**src/rtl/alu_seq.sv**
```systemverilog
// Handshaked, registered ALU with status flags.
// MUL and DIV iterate one bit per cycle and return full-width results.
module alu_seq #(
  parameter int WIDTH = 8
) (
  input  logic             clk,
  input  logic             rst,
  input  logic             in_valid,
  output logic             in_ready,
  input  logic [WIDTH-1:0] A,
  input  logic [WIDTH-1:0] B,
  input  logic [3:0]       Sel,
  output logic             out_valid,
  input  logic             out_ready,
  output logic [WIDTH-1:0] Out,
  output logic [WIDTH-1:0] OutHi,
  output logic             Carry,
  output logic             Zero,
  output logic             Overflow
);

  localparam int CW = $clog2(WIDTH) + 1;

  typedef enum logic [1:0] {
    S_IDLE,
    S_MUL,
    S_DIV,
    S_DONE
  } state_t;

  state_t           state_q, state_d;
  logic [CW-1:0]    cnt_q, cnt_d;
  logic [WIDTH-1:0] hi_q, hi_d;
  logic [WIDTH-1:0] lo_q, lo_d;
  logic [WIDTH-1:0] opd_q, opd_d;
  logic [WIDTH-1:0] out_q, out_d;
  logic [WIDTH-1:0] outhi_q, outhi_d;
  logic             carry_q, carry_d;
  logic             zero_q, zero_d;
  logic             ovf_q, ovf_d;

  logic [WIDTH:0]   sum, dif;
  logic [WIDTH-1:0] sc_out, sc_hi;
  logic             sc_c, sc_v;

  always_comb begin
    sum    = {1'b0, A} + {1'b0, B};
    dif    = {1'b0, A} - {1'b0, B};
    sc_out = '0;
    sc_hi  = '0;
    sc_c   = 1'b0;
    sc_v   = 1'b0;
    unique case (Sel)
      4'h0: begin
        sc_out = sum[WIDTH-1:0];
        sc_c   = sum[WIDTH];
        sc_v   = (A[WIDTH-1] == B[WIDTH-1]) &&
                 (sum[WIDTH-1] != A[WIDTH-1]);
      end
      4'h1: begin
        sc_out = dif[WIDTH-1:0];
        sc_c   = dif[WIDTH];
        sc_v   = (A[WIDTH-1] != B[WIDTH-1]) &&
                 (dif[WIDTH-1] != A[WIDTH-1]);
      end
      4'h2: sc_out = '0;
      // Only reached here for divide-by-zero
      4'h3: begin
        sc_out = '1;
        sc_hi  = A;
        sc_v   = 1'b1;
      end
      4'h4: begin
        sc_out = {A[WIDTH-2:0], 1'b0};
        sc_c   = A[WIDTH-1];
      end
      4'h5: begin
        sc_out = {1'b0, A[WIDTH-1:1]};
        sc_c   = A[0];
      end
      4'h6: sc_out = {A[WIDTH-2:0], A[WIDTH-1]};
      4'h7: sc_out = {A[0], A[WIDTH-1:1]};
      4'h8: sc_out = A & B;
      4'h9: sc_out = A | B;
      4'hA: sc_out = A ^ B;
      4'hB: sc_out = ~(A & B);
      4'hC: sc_out = ~(A | B);
      4'hD: sc_out = ~(A ^ B);
      4'hE: sc_out = WIDTH'(A > B);
      4'hF: sc_out = WIDTH'(A == B);
    endcase
  end

  logic [WIDTH:0]   mul_sum;
  logic [WIDTH-1:0] mul_hi, mul_lo;
  logic [WIDTH:0]   div_sh, div_df;
  logic             div_ok;
  logic [WIDTH-1:0] div_rem, div_quo;

  // MUL: hi:lo holds partial product and remaining multiplier bits.
  // DIV: hi is the remainder, lo shifts dividend out and quotient in.
  always_comb begin
    mul_sum = {1'b0, hi_q} + (lo_q[0] ? {1'b0, opd_q} : '0);
    mul_hi  = mul_sum[WIDTH:1];
    mul_lo  = {mul_sum[0], lo_q[WIDTH-1:1]};
    div_sh  = {hi_q, lo_q[WIDTH-1]};
    div_df  = div_sh - {1'b0, opd_q};
    div_ok  = !div_df[WIDTH];
    div_rem = div_ok ? div_df[WIDTH-1:0] : div_sh[WIDTH-1:0];
    div_quo = {lo_q[WIDTH-2:0], div_ok};
  end

  logic accept;
  logic last_iter;

  assign in_ready  = !rst && ((state_q == S_IDLE) ||
                     ((state_q == S_DONE) && out_ready));
  assign accept    = in_valid && in_ready;
  assign last_iter = (cnt_q == CW'(WIDTH - 1));

  always_comb begin
    state_d = state_q;
    cnt_d   = cnt_q;
    hi_d    = hi_q;
    lo_d    = lo_q;
    opd_d   = opd_q;
    out_d   = out_q;
    outhi_d = outhi_q;
    carry_d = carry_q;
    zero_d  = zero_q;
    ovf_d   = ovf_q;
    unique case (state_q)
      S_IDLE, S_DONE: begin
        if (accept) begin
          hi_d  = '0;
          cnt_d = '0;
          if (Sel == 4'h2) begin
            state_d = S_MUL;
            lo_d    = B;
            opd_d   = A;
          end else if ((Sel == 4'h3) && (B != '0)) begin
            state_d = S_DIV;
            lo_d    = A;
            opd_d   = B;
          end else begin
            state_d = S_DONE;
            out_d   = sc_out;
            outhi_d = sc_hi;
            carry_d = sc_c;
            zero_d  = (sc_out == '0);
            ovf_d   = sc_v;
          end
        end else if ((state_q == S_DONE) && out_ready) begin
          state_d = S_IDLE;
        end
      end
      S_MUL: begin
        hi_d  = mul_hi;
        lo_d  = mul_lo;
        cnt_d = cnt_q + CW'(1);
        if (last_iter) begin
          state_d = S_DONE;
          cnt_d   = '0;
          out_d   = mul_lo;
          outhi_d = mul_hi;
          carry_d = 1'b0;
          zero_d  = (mul_lo == '0);
          ovf_d   = (mul_hi != '0);
        end
      end
      S_DIV: begin
        hi_d  = div_rem;
        lo_d  = div_quo;
        cnt_d = cnt_q + CW'(1);
        if (last_iter) begin
          state_d = S_DONE;
          cnt_d   = '0;
          out_d   = div_quo;
          outhi_d = div_rem;
          carry_d = 1'b0;
          zero_d  = (div_quo == '0);
          ovf_d   = 1'b0;
        end
      end
    endcase
  end

  always_ff @(posedge clk or posedge rst) begin
    if (rst) begin
      state_q <= S_IDLE;
      cnt_q   <= '0;
      hi_q    <= '0;
      lo_q    <= '0;
      opd_q   <= '0;
      out_q   <= '0;
      outhi_q <= '0;
      carry_q <= 1'b0;
      zero_q  <= 1'b0;
      ovf_q   <= 1'b0;
    end else begin
      state_q <= state_d;
      cnt_q   <= cnt_d;
      hi_q    <= hi_d;
      lo_q    <= lo_d;
      opd_q   <= opd_d;
      out_q   <= out_d;
      outhi_q <= outhi_d;
      carry_q <= carry_d;
      zero_q  <= zero_d;
      ovf_q   <= ovf_d;
    end
  end

  assign out_valid = (state_q == S_DONE);
  assign Out       = out_q;
  assign OutHi     = outhi_q;
  assign Carry     = carry_q;
  assign Zero      = zero_q;
  assign Overflow  = ovf_q;

endmodule

```
**config.mk**
```make
export PLATFORM = asap7
export DESIGN_NAME = alu_seq
export DESIGN_NICKNAME = d
export VERILOG_FILES = /design/src/rtl/alu_seq.sv
export SDC_FILE = /design/constraint.sdc
export NUM_CORES = 1
export LEC_CHECK = 0
export BUFFER_PORTS_ARGS = -buffer_cell BUFx2_ASAP7_75t_R
export CAP_MARGIN = 20
export CELL_PAD_IN_SITES_DETAIL_PLACEMENT = 1
export CELL_PAD_IN_SITES_GLOBAL_PLACEMENT = 2
export CORE_MARGIN = 3
export CORE_UTILIZATION = 44
export CORNER = BC
export DETAILED_ROUTE_END_ITERATION = 12
export PLACE_DENSITY_LB_ADDON = 0.1
export SKIP_CTS_REPAIR_TIMING = 1
export SYNTH_ARGS = -nofsm -noshare
export SYNTH_HDL_FRONTEND = slang
export SYNTH_SLANG_ARGS = --single-unit
```
**constraint.sdc**
```tcl
# times in ps, capacitances in fF
create_clock -name clk -period 620 [get_ports clk]
set_input_delay 31 -clock clk [delete_from_list [all_inputs] [get_ports clk]]
set_output_delay 31 -clock clk [all_outputs]
set_load 2 [all_outputs]
```
# == Yosys cells after proc, flatten, opt, wreduce, memory -nomap -nowiden ==
# Index checks and enable logic that the tools add are counted.
# totals
reg_bits,49
in_bits,24
out_inout_bits,21
wordCells,129
# op_classes
add_sub_neg,5
n_lt_le_gt_ge,1
eq_ne,32
mux,51
bitwise_logic,6
n_reduce_logical,24
# op_table
cell,n
$mux 8,19
$pmux 8 s16,1
$pmux 8 s3,4
$eq 4x4->1 const B,8
$logic_not 8->1,3
$not 8->8,3
$eq 4x3->1 const B,5
$add 8x8->9,2
$reduce_bool 8->1,2
$mux 1,14
$ne 2x2->1 const B,5
$pmux 1 s3,3
$sub 8x8->9,1
$sub 9x8->9,1
$and 8x8->8,1
$eq 4x2->1 const B,2
$eq 8x8->1,1
$gt 8x8->1,1
$mux 2,4
$mux 4,2
$or 8x8->8,1
$pmux 4 s2,1
$xor 8x8->8,1
$logic_and 1x1->1,6
other kinds (21),28

# == Longest topological paths before layout ==
# Gate-level depths: netlist (run 1).
# logic_depth
word_depth,8
depth_mapped,16
mapped_depth_nobuf,16

# == Least setup slack after synthesis (run 1) ==
# Ideal clock, no wire load.
# synth_path
path_kind,register -> register
from,register opd_q[0]
to,register ovf_q (netlist: Overflow)
setup_time_ps,7.4
arrival_ps,369.4
t_required_ps,612.6
slack_ps,243.2
stages_incl_launch_ff,16
n_path_buf,0
synth_period_minus_slack_ps,376.8
cell_sequence,DFFASRHQNx1 > OR3x1 > INVx1 > FAx1 > INVx1 > NOR2x1 > OA21x2 > OA22x2 > FAx1 > FAx1 > INVx1 > FAx1 > AND5x1 > AO21x1 > AND4x1 > AOI22x1
# synth_via
elab_chain_cells,5
# synth_rtl
element,line_no,source
start: declaration,35,"logic [WIDTH-1:0] opd_q, opd_d;"
start signal: assignment,205,opd_q <= opd_d;
$mux 8,103,"mul_sum = {1'b0, hi_q} + (lo_q[0] ? {1'b0, opd_q} : '0);"
$add 8x8->9,103,
$reduce_bool 8->1,168,ovf_d = (mul_hi != '0);
$mux 1,161,if (last_iter) begin
$pmux 1 s3,132,unique case (state_q)
end signal: assignment,210,ovf_q <= ovf_d;
end: declaration,40,"logic ovf_q, ovf_d;"
# No other way between the ends. The select of a mux whose other input is x is not followed.
# A chain may end at the register's enable or synchronous reset.

# == Final worst setup path (run 1) ==
# layout_path
from,register lo_q[0]
to,register ovf_q (netlist: Overflow)
# layout_via
elab_chain_cells,5
# layout_rtl
element,line_no,source
start: declaration,34,"logic [WIDTH-1:0] lo_q, lo_d;"
start signal: assignment,204,lo_q <= lo_d;
$mux 8,103,
$add 8x8->9,103,
$reduce_bool 8->1,168,
$mux 1,161,
$pmux 1 s3,132,
# No other way between the ends. The select of a mux whose other input is x is not followed.

==> results.cfg, run 1 <==
[outcome]
status = finished clean

[routing]
firstDrtPassIters = 4
wl_um = 2280
routed-wl-m4_um = 243
drc = 0
wl_per_cell_um = 2.879
wl_m2_um = 962
via_per_inst = 8.172
via_count = 6472
m3WireLength_um = 1026
highest_layer = M5
ant_nets = 0
dr.first_iter.drc_count = 177

[sta]
rsz0062_at_grt = no
period_share_pct = 68.71
hold_violations = 0
hold_ws_ps = 19.03
period_needed_ps = 426.0
fmax_ghz = 2.347
tightest_slew_ps = 179.1
max_slew_margin_pct = 44.05
clock_skew_ps = 3.051
report.final.slew_viol_count = 0
setup_viol = 0
setup_tns_ps = 0
setup_ws_ps = 194.0

[layout]
area_growth_syn_to_layout_pct = 6.367
fin_nets = 732
drive_above_1_share_pct = 35.20
fillerInstances = 1204
utilization_pct = 48.83
fin_cells = 792
diodes = 0

[setup_path]
worst_ep_arrival_time_ps = 462
cp.required_ps = 656
crit_type = reg2reg
rr_endpoint = Overflow
start_kind = flip-flop
worstSetupEndpointType = flip-flop
r2r_slack_ps = 194
r2r-start = lo_q[0]
rr_worst_depth = 15
path_max_fanout = 13

[power_and_ir_drop]
p_sw_share_pct = 45.93
leakage_nw = 48.55
pwr-share-comb_pct = 69.0
p_per_area_nw_per_um2 = 13510
peakVddDrop_mv = 3.677
p_seq_share_pct = 25.4
p_int_mw = 0.6192
p_clk_share_pct = 5.6
power_switching_mw = 0.5260

[die]
die_h_um = 19.46
core_area_um2 = 173.6
io_pins = 45
die_area_um2 = 378.5
initial_utilization_pct = 45.91
die_x_um = 19.46
rows = 48

[synthesis]
yosys.area.top_type = DFFASRHQNx1
ys_top_cells_by_count = INVx1, DFFASRHQNx1, BUFx2
synth_cells = 646
ys_ff_latch = 49
ys_types = 43
syn_avg_cell_area_um2 = 0.1233
syn_area_um2 = 79.68
synthFlopType = DFFASRHQNx1
synth-async-reset-ratio_pct = 100.0
seq_area_frac_synth_pct = 23.31
yosysMostFrequentCell = INVx1
synth_area_leaders = DFFASRHQNx1, OA211x2, AOI21x1
yosysTopAreaCellShare_pct = 23.31
ys_warn_count = 1

[global_route]
grt_overflow = 0
grt_max_degree = 50
grt_use_total_pct = 7.012
grt_pass1_vias = 5873
grt_first_pass_wirelength_um = 3471

[clock_network]
clock_sinks = 49
cts_buffer_depth = 2
clk_pin_slew_ps = 21
cts_max_level = 2
clockRootBuffer = BUFx4
worstSkewPairLatency_ps = 44
cts_tree = done
cts_made_buffers = 5

[hold_path]
worst_hold_path.endpoint = OutHi[2]
hold_class = in2reg
hold_start = A[2]
hold_depth = 3

[place]
place_inst = 784
place_hpwl_um = 1791
pre_cts_slack_ps = 199.5
placement.io_buffers = 44
gp_congestion = 0.5950

[job]
maxCapViolations = 0
==> stage by stage <==
step / instance area, µm² / power [mW]
floorplan: 81.78 / 0.9759
global placement: 84.01 / 1.072
detailed placement: 84.01 / 1.082
CTS: 84.75 / 1.146
global route: 84.75 / 1.187
finish: 84.75 / 1.145
==> cell usage in the layout (no fill, tap or decap), types with 2 or more instances in the layout <==
master and n:
AND5x1 4, TIEHIx1 49, AND3x1 22, OA31x2 4, AND2x2 39, OA21x2 22
OA211x2 35, AOI211x1 5, OA22x2 18, AO33x2 3, AND4x1 16, OR4x1 11
NOR2x1 18, XOR2x2 9, AOI22x1 8, OAI21x1 11, MAJx2 16, AOI221x1 7
DFFASRHQNx1 49, AO221x1 9, AO21x1 41, AOI21x1 31, OR2x2 13, XNOR2x2 20
FAx1 13, AO22x1 2, BUFx4 5, INVx2 6, AO32x1 11, BUFx2 46
INVx4 2, OAI22x1 5, INVx1 71, OR3x1 28, NAND2x1 39
==> power by group through the flow <==
| stage | registers, mW | clock network [mW] | logic, mW |
|---|---|---|---|
| 5_1_grt | 0.296 | 0.0681 | 0.823 |
| 6_report | 0.291 | 0.0641 | 0.791 |
| 3_3_place_gp | 0.293 | 0 | 0.779 |
| 4_1_cts | 0.290 | 0.0646 | 0.791 |
| 2_1_floorplan | 0.262 | 0 | 0.714 |
| 3_5_place_dp | 0.294 | 0 | 0.788 |
==> flip-flops by register name, indices dropped and copies added (netlist names) <==
register and count:
OutHi 8, Out 8, hi_q 8, lo_q 8, opd_q 8, cnt_q 4, state_q 2, Carry 1
Overflow 1, Zero 1
==> layer usage <==
layer	up-vias	global-route usage (%)
M1	2330	-
M2	3712	17.47
M3	393	13.03
M4	37	2.326
M5	0	1.123
M6	0	0
M7	-	0
==> worst max-delay path, stage by stage (launching register included) <==
cell,delay (ps)
DFFASRHQNx1,76
OR3x1,32
INVx1,13
FAx1,23
INVx1,21
NOR2x1,12
OA21x2,18
OA22x2,20
FAx1,26
FAx1,29
INVx1,18
FAx1,45
AND5x1,33
AO21x1,14
AND4x1,25
AOI22x1,11
==> worst max-delay path by stage <==
stage | from | end | slack (ps) | cells past startpoint
6_report | lo_q[0] | Overflow | 194 | 15
5_1_grt | lo_q[0] | Overflow | 181 | 15
4_1_cts | lo_q[0] | Overflow | 194 | 15
3_5_place_dp | lo_q[0] | Overflow | 199 | 15
3_3_place_gp | lo_q[0] | Overflow | 211 | 15
2_1_floorplan | opd_q[0] | Overflow | 243 | 15
==> logic make-up (layout without fill, tap and decap cells) <==
family	count (synthesis)	count (layout)	synth area share [%]
AOI/OAI and AO/OA	217	217	33.47
and+or+nand+nor	192	192	22.07
buffers and inverters	129	131	9.296
DFF	49	49	23.31
adders and majority gates	29	29	5.965
xor gates and xnor gates	29	29	5.837
other	1	49	0.05489
==> area by class of cell <==
type	instances	area [µm²]	share of cell area (%)
Clock buffer	7	0.6561	0.7741
Clock inverter	1	0.08748	0.1032
Inverter	78	3.543	4.180
Multi-Input combinational cell	467	53.65	63.31
Sequential cell	49	18.57	21.92
Tap cell	96	2.799	3.303
Tie cell	49	2.143	2.529
Timing Repair Buffer	45	3.295	3.888
No activity file was read; power rests on OpenSTA's default activity.
==> run 2, diff against run 1 <==
--- a/config.mk
+++ b/config.mk
@@ -5,12 +5,13 @@
 export SDC_FILE = /design/constraint.sdc
 export NUM_CORES = 1
 export LEC_CHECK = 0
+export ABC_AREA = 1
 export BUFFER_PORTS_ARGS = -buffer_cell BUFx2_ASAP7_75t_R
 export CAP_MARGIN = 20
 export CELL_PAD_IN_SITES_DETAIL_PLACEMENT = 1
 export CELL_PAD_IN_SITES_GLOBAL_PLACEMENT = 2
 export CORE_MARGIN = 3
-export CORE_UTILIZATION = 44
+export CORE_UTILIZATION = 36
 export CORNER = BC
 export DETAILED_ROUTE_END_ITERATION = 12
 export PLACE_DENSITY_LB_ADDON = 0.1
==> constraint.sdc (replaced) <==
# times in ps, capacitances in fF
create_clock -name clk -period 380 [get_ports clk]
set_input_delay 19 -clock clk [delete_from_list [all_inputs] [get_ports clk]]
set_output_delay 19 -clock clk [all_outputs]
set_load 2 [all_outputs]
==> run 2 against run 1 <==
Wire length up 2.2%. Critical path depth up 1. Sequential cell count unchanged. Combinational power increased by 85%. Cell area rose by 4.3%. Setup slack lost 170 ps. Cell count up 14%. Maximum frequency grew 19%. Clock skew is 1.5 ps higher. Synthesized cell count is 9.9% higher. Non-clock buffer count increased by 9.
==> results.cfg, run 2 <==
[setup_path]
path_max_fanout = 7
crit_type = reg2reg
worstSetupEndpointType = flip-flop
startpoint = lo_q[0]
worst_ep_arrival_time_ps = 390
cp.required_ps = 412
r2r-start = lo_q[0]
start_kind = flip-flop

[outcome]
status = finished clean

[clock_network]
worstSkewPairLatency_ps = 46
clk_pin_slew_ps = 22
cts_made_buffers = 5
cts_buffer_depth = 2
cts_tree = done
clockRootBuffer = BUFx4
cts_max_level = 2
clock_sinks = 49

[die]
initial_utilization_pct = 36.95
io_pins = 45
die_area_um2 = 438.2
rows = 54
core_area_um2 = 217.3
die_x_um = 20.93
die_h_um = 20.93

[job]
maxCapViolations = 0

[power_and_ir_drop]
p_per_area_nw_per_um2 = 22710
peakVddDrop_mv = 6.593
design_power_total_mw = 2.007
leakage_nw = 46.55

[synthesis]
ys_types = 39
yosysTopAreaCellShare_pct = 23.13
ys_warn_count = 1
syn_area_um2 = 80.29
seq_area_frac_synth_pct = 23.13
synthFlopType = DFFASRHQNx1
ys_top_cells_by_count = INVx1, NAND2x1, NOR2x1
ys_ff_latch = 49
syn_avg_cell_area_um2 = 0.1131
yosysMostFrequentCell = INVx1
synth_area_leaders = DFFASRHQNx1, NAND2x1, NOR2x1
synth_cells = 710
yosys.area.top_type = DFFASRHQNx1
synth-async-reset-ratio_pct = 100.0

[sta]
max_slew_margin_pct = 64.12
fmax_ghz = 2.790
setup_tns_ps = 0
period_needed_ps = 358.4
setup_viol = 0
hold_violations = 0
period_share_pct = 94.32
report.final.slew_viol_count = 0
tightest_slew_ps = 114.8
rsz0062_at_grt = no
clock_skew_ps = 4.569

[hold_path]
hold_class = in2reg
hold_start = B[5]

[routing]
via_per_inst = 6.787
wl_per_cell_um = 2.579
ant_nets = 0
dr.first_iter.drc_count = 125
firstDrtPassIters = 4
via_count = 6135
wl_um = 2331
drc = 0

[layout]
diodes = 0
fin_nets = 832
drive_above_1_share_pct = 19.35
mostFrequentLayoutCells = INVx1, NAND2x1, NOR2x1, AO21x1
fin_cells = 904
area_growth_syn_to_layout_pct = 10.06
final_common_cell = INVx1

[global_route]
grt_first_pass_wirelength_um = 3526
grt_use_total_pct = 6.404
grt_overflow = 0
grt_max_degree = 43
grt_pass1_vias = 5948

[place]
placement.io_buffers = 44
gp_congestion = 0.5657
place_hpwl_um = 1951
place_inst = 893
[run 2: cell families after synthesis]
kind of cell,after synthesis,share of synthesized area (%)
compound gates,206,28.27
xor+xnor,17,3.414
fa+ha+maj,16,3.795
buf+inv,152,9.733
flops,49,23.13
other cells,1,0.05448
simple gates,269,31.60
[run 2: critical path, stage by stage, from the launching register on]
cell         delay, ps
DFFASRHQNx1         46
BUFx3               22
NOR2x1              14
FAx1                17
INVx1               18
MAJx2               24
OAI21x1             13
FAx1                24
FAx1                23
INVx1               18
FAx1                46
AND4x1              21
AO21x1              15
AND4x1              15
NAND2x1              9
AOI21x1              9
NAND2x1             10
[run 2: per-stage QoR]
stage	cell area [µm²]	hold slack, ps	setup WS, ps	util [%]
after detailed placement	87.41	34.87	22.31	40.22
after global routing	88.37	0.06551	4.220	40.67
final	88.37	2.134	21.58	40.67
after CTS	88.15	-15.66	19.82	40.57
after global placement	87.41	34.46	30.15	40.22
after floorplan	82.39	31.68	23.47	-
[run 2: cell type report]
type / count / area [µm²]
timing repair buffer: 54 / 4.039
tap: 108 / 3.149
sequential: 49 / 18.57
multi-input combinational: 508 / 53.86
fill: 1424 / 128.9
clock inverter: 1 / 0.08748
clock buffer: 7 / 0.6561
inverter: 128 / 5.861
tie: 49 / 2.143
[run 2: per-layer routing]
metal | vias up | global-route usage [%] | routed length (µm)
M1 | 2381 | - | -
M2 | 3543 | 13.74 | 905
M3 | 182 | 14.27 | 1240
M4 | 29 | 1.269 | 129
M5 | 0 | 1.361 | 56
M6 | 0 | 0 | 0
M7 | - | 0 | 0
[run 2: path summary, 6_finish.rpt]
kind	slack [ps]	cells past startpoint	end
worst min-delay path	2	3	opd_q[5]
worst max-delay path	22	16	Overflow
worst max register to register	22	16	Overflow
min in group asynchronous	10	4	opd_q[5]
worst min register to register	40	1	cnt_q[3]
max in group asynchronous	284	5	opd_q[3]
[run 2: report_power, final]
group	leakage, nW	internal (mW)	total [mW]	switching (mW)
Combinational	40.4	0.588	1.46	0.868
Clock	0.533	0.0403	0.107	0.0668
Sequential	5.64	0.339	0.444	0.105
==> run 3, diff against run 2 <==
--- a/config.mk
+++ b/config.mk
@@ -14,7 +14,7 @@
 export CORE_UTILIZATION = 36
 export CORNER = BC
 export DETAILED_ROUTE_END_ITERATION = 12
-export PLACE_DENSITY_LB_ADDON = 0.1
+export PLACE_DENSITY = 0.87
 export SKIP_CTS_REPAIR_TIMING = 1
 export SYNTH_ARGS = -nofsm -noshare
 export SYNTH_HDL_FRONTEND = slang
==> run 3 against run 2 <==
Critical path depth did not move. Cell area hardly changed. Via count decreased by 0.11%. Combinational power is essentially flat. Register-to-register slack is essentially flat. Sequential cell count did not move. First-iteration DRC count down 8.8%. Clock power up 8%. Critical endpoint unchanged. Clock skew fell by 0.39 ps. Cell count fell by 0.22%. Worst hold slack better by 1.8 ps.
==> results.cfg, run 3 (synthesized netlist as in run 2, its figures left out) <==
[layout]
mostFrequentLayoutCells = INVx1, NAND2x1, NOR2x1, AO21x1
area_growth_syn_to_layout_pct = 10.08
multi_input_area_um2 = 53.86
drive_above_1_share_pct = 19.14
utilization_pct = 40.67
fillerInstances = 1483
fin_nets = 831
regArea_um2 = 18.57
diodes = 0
final_common_cell = INVx1
postLayoutCellArea_um2 = 88.38

[routing]
highest_layer = M5
via_count = 6128
routed-wl-m4_um = 149
wl_um = 2133
drc = 0
via_per_inst = 6.794
firstDrtPassIters = 3
ant_nets = 0
m3WireLength_um = 1117
wl_m2_um = 817
wl_per_cell_um = 2.365
dr.first_iter.drc_count = 114

[setup_path]
rr_worst_depth = 16
start_kind = flip-flop
cp.required_ps = 411
crit_type = reg2reg
worstSetupEndpointType = flip-flop
r2r_slack_ps = 20
worst_ep_arrival_time_ps = 391
path_max_fanout = 7

[sta]
fmax_ghz = 2.780
hold_violations = 0
max_slew_margin_pct = 58.15
setup_viol = 0
period_share_pct = 94.67
rsz0062_at_grt = no
period_needed_ps = 359.7
clock_skew_ps = 4.183
report.final.slew_viol_count = 0
setup_tns_ps = 0
tightest_slew_ps = 133.9
setup_ws_ps = 20.26

[place]
place_hpwl_um = 1777
placement.io_buffers = 44
placed_area_um2 = 87.49
gp_congestion = 0.5695
pre_cts_slack_ps = 24.28

[clock_network]
cts_buffer_depth = 2
cts_tree = done
cts_max_level = 2
worstSkewPairLatency_ps = 45
clockRootBuffer = BUFx4
cts_made_buffers = 5
clock_sinks = 49
clk_pin_slew_ps = 23

[power_and_ir_drop]
peakVddDrop_mv = 7.014
design_power_total_mw = 2.018
leakage_nw = 46.65
p_per_area_nw_per_um2 = 22830

[die]
die_h_um = 20.93
initial_utilization_pct = 36.95
core_area_um2 = 217.3
io_pins = 45
rows = 54
die_x_um = 20.93
die_area_um2 = 438.2

[hold_path]
hold_class = in2async

[outcome]
status = finished clean

[global_route]
grt_use_total_pct = 5.838
grt_first_pass_wirelength_um = 3268
grt_pass1_vias = 5833
grt_overflow = 0
grt_max_degree = 50

[job]
maxCapViolations = 0
==> run 3: cell types whose count changed in the layout (fill, tap and decap cells not counted), sizes merged <==
cell / change
BUF: -2
==> run 3: stage by stage <==
stage | instances | hold slack, ps
2_1_floorplan | 758 | 31.68
3_3_place_gp | 894 | 39.24
3_5_place_dp | 894 | 39.26
4_1_cts | 901 | -5.311
5_1_grt | 902 | 4.030
6_report | 902 | 3.964
==> run 3: power by group <==
part	total, mW	switching [mW]	internal (mW)
logic	1.46	0.868	0.591
registers	0.443	0.103	0.340
clock network	0.116	0.0648	0.0510
==> run 3: worst paths after layout <==
kind,endpoint,startpoint
max,Overflow,lo_q[0]
min,state_q[0],rst
max reg2reg,Overflow,lo_q[0]
min reg2reg,Carry,Carry
max in group asynchronous,hi_q[4],rst
min in group clk,opd_q[5],B[5]
==> run 3: layout make-up <==
type / count / share of cell area, %
clock inverters: 1 / 0.08248
multi-input cells: 508 / 60.94
well taps: 108 / 3.563
inverters: 128 / 6.631
repair buffers: 53 / 4.503
clock buffers: 6 / 0.8413
flip-flops and latches: 49 / 21.02
tie cells: 49 / 2.425
==> run 3: routing by layer <==
| metal | GRT usage [%] | vias up |
|---|---|---|
| M4 | 1.162 | 35 |
| M7 | 0 | - |
| M2 | 12.80 | 3469 |
| M5 | 1.180 | 0 |
| M6 | 0 | 0 |
| M1 | - | 2380 |
| M3 | 12.81 | 244 |
==> run 3: worst max-delay path: stages (launching register included) <==
cell and delay (ps):
DFFASRHQNx1 46, BUFx3 22, NOR2x1 14, FAx1 17, INVx1 17, MAJx2 23
OAI21x1 13, FAx1 24, FAx1 25, INVx1 18, FAx1 46, AND4x1 21
AO21x1 15, AND4x1 15, NAND2x1 9, AOI21x1 9, NAND2x1 11
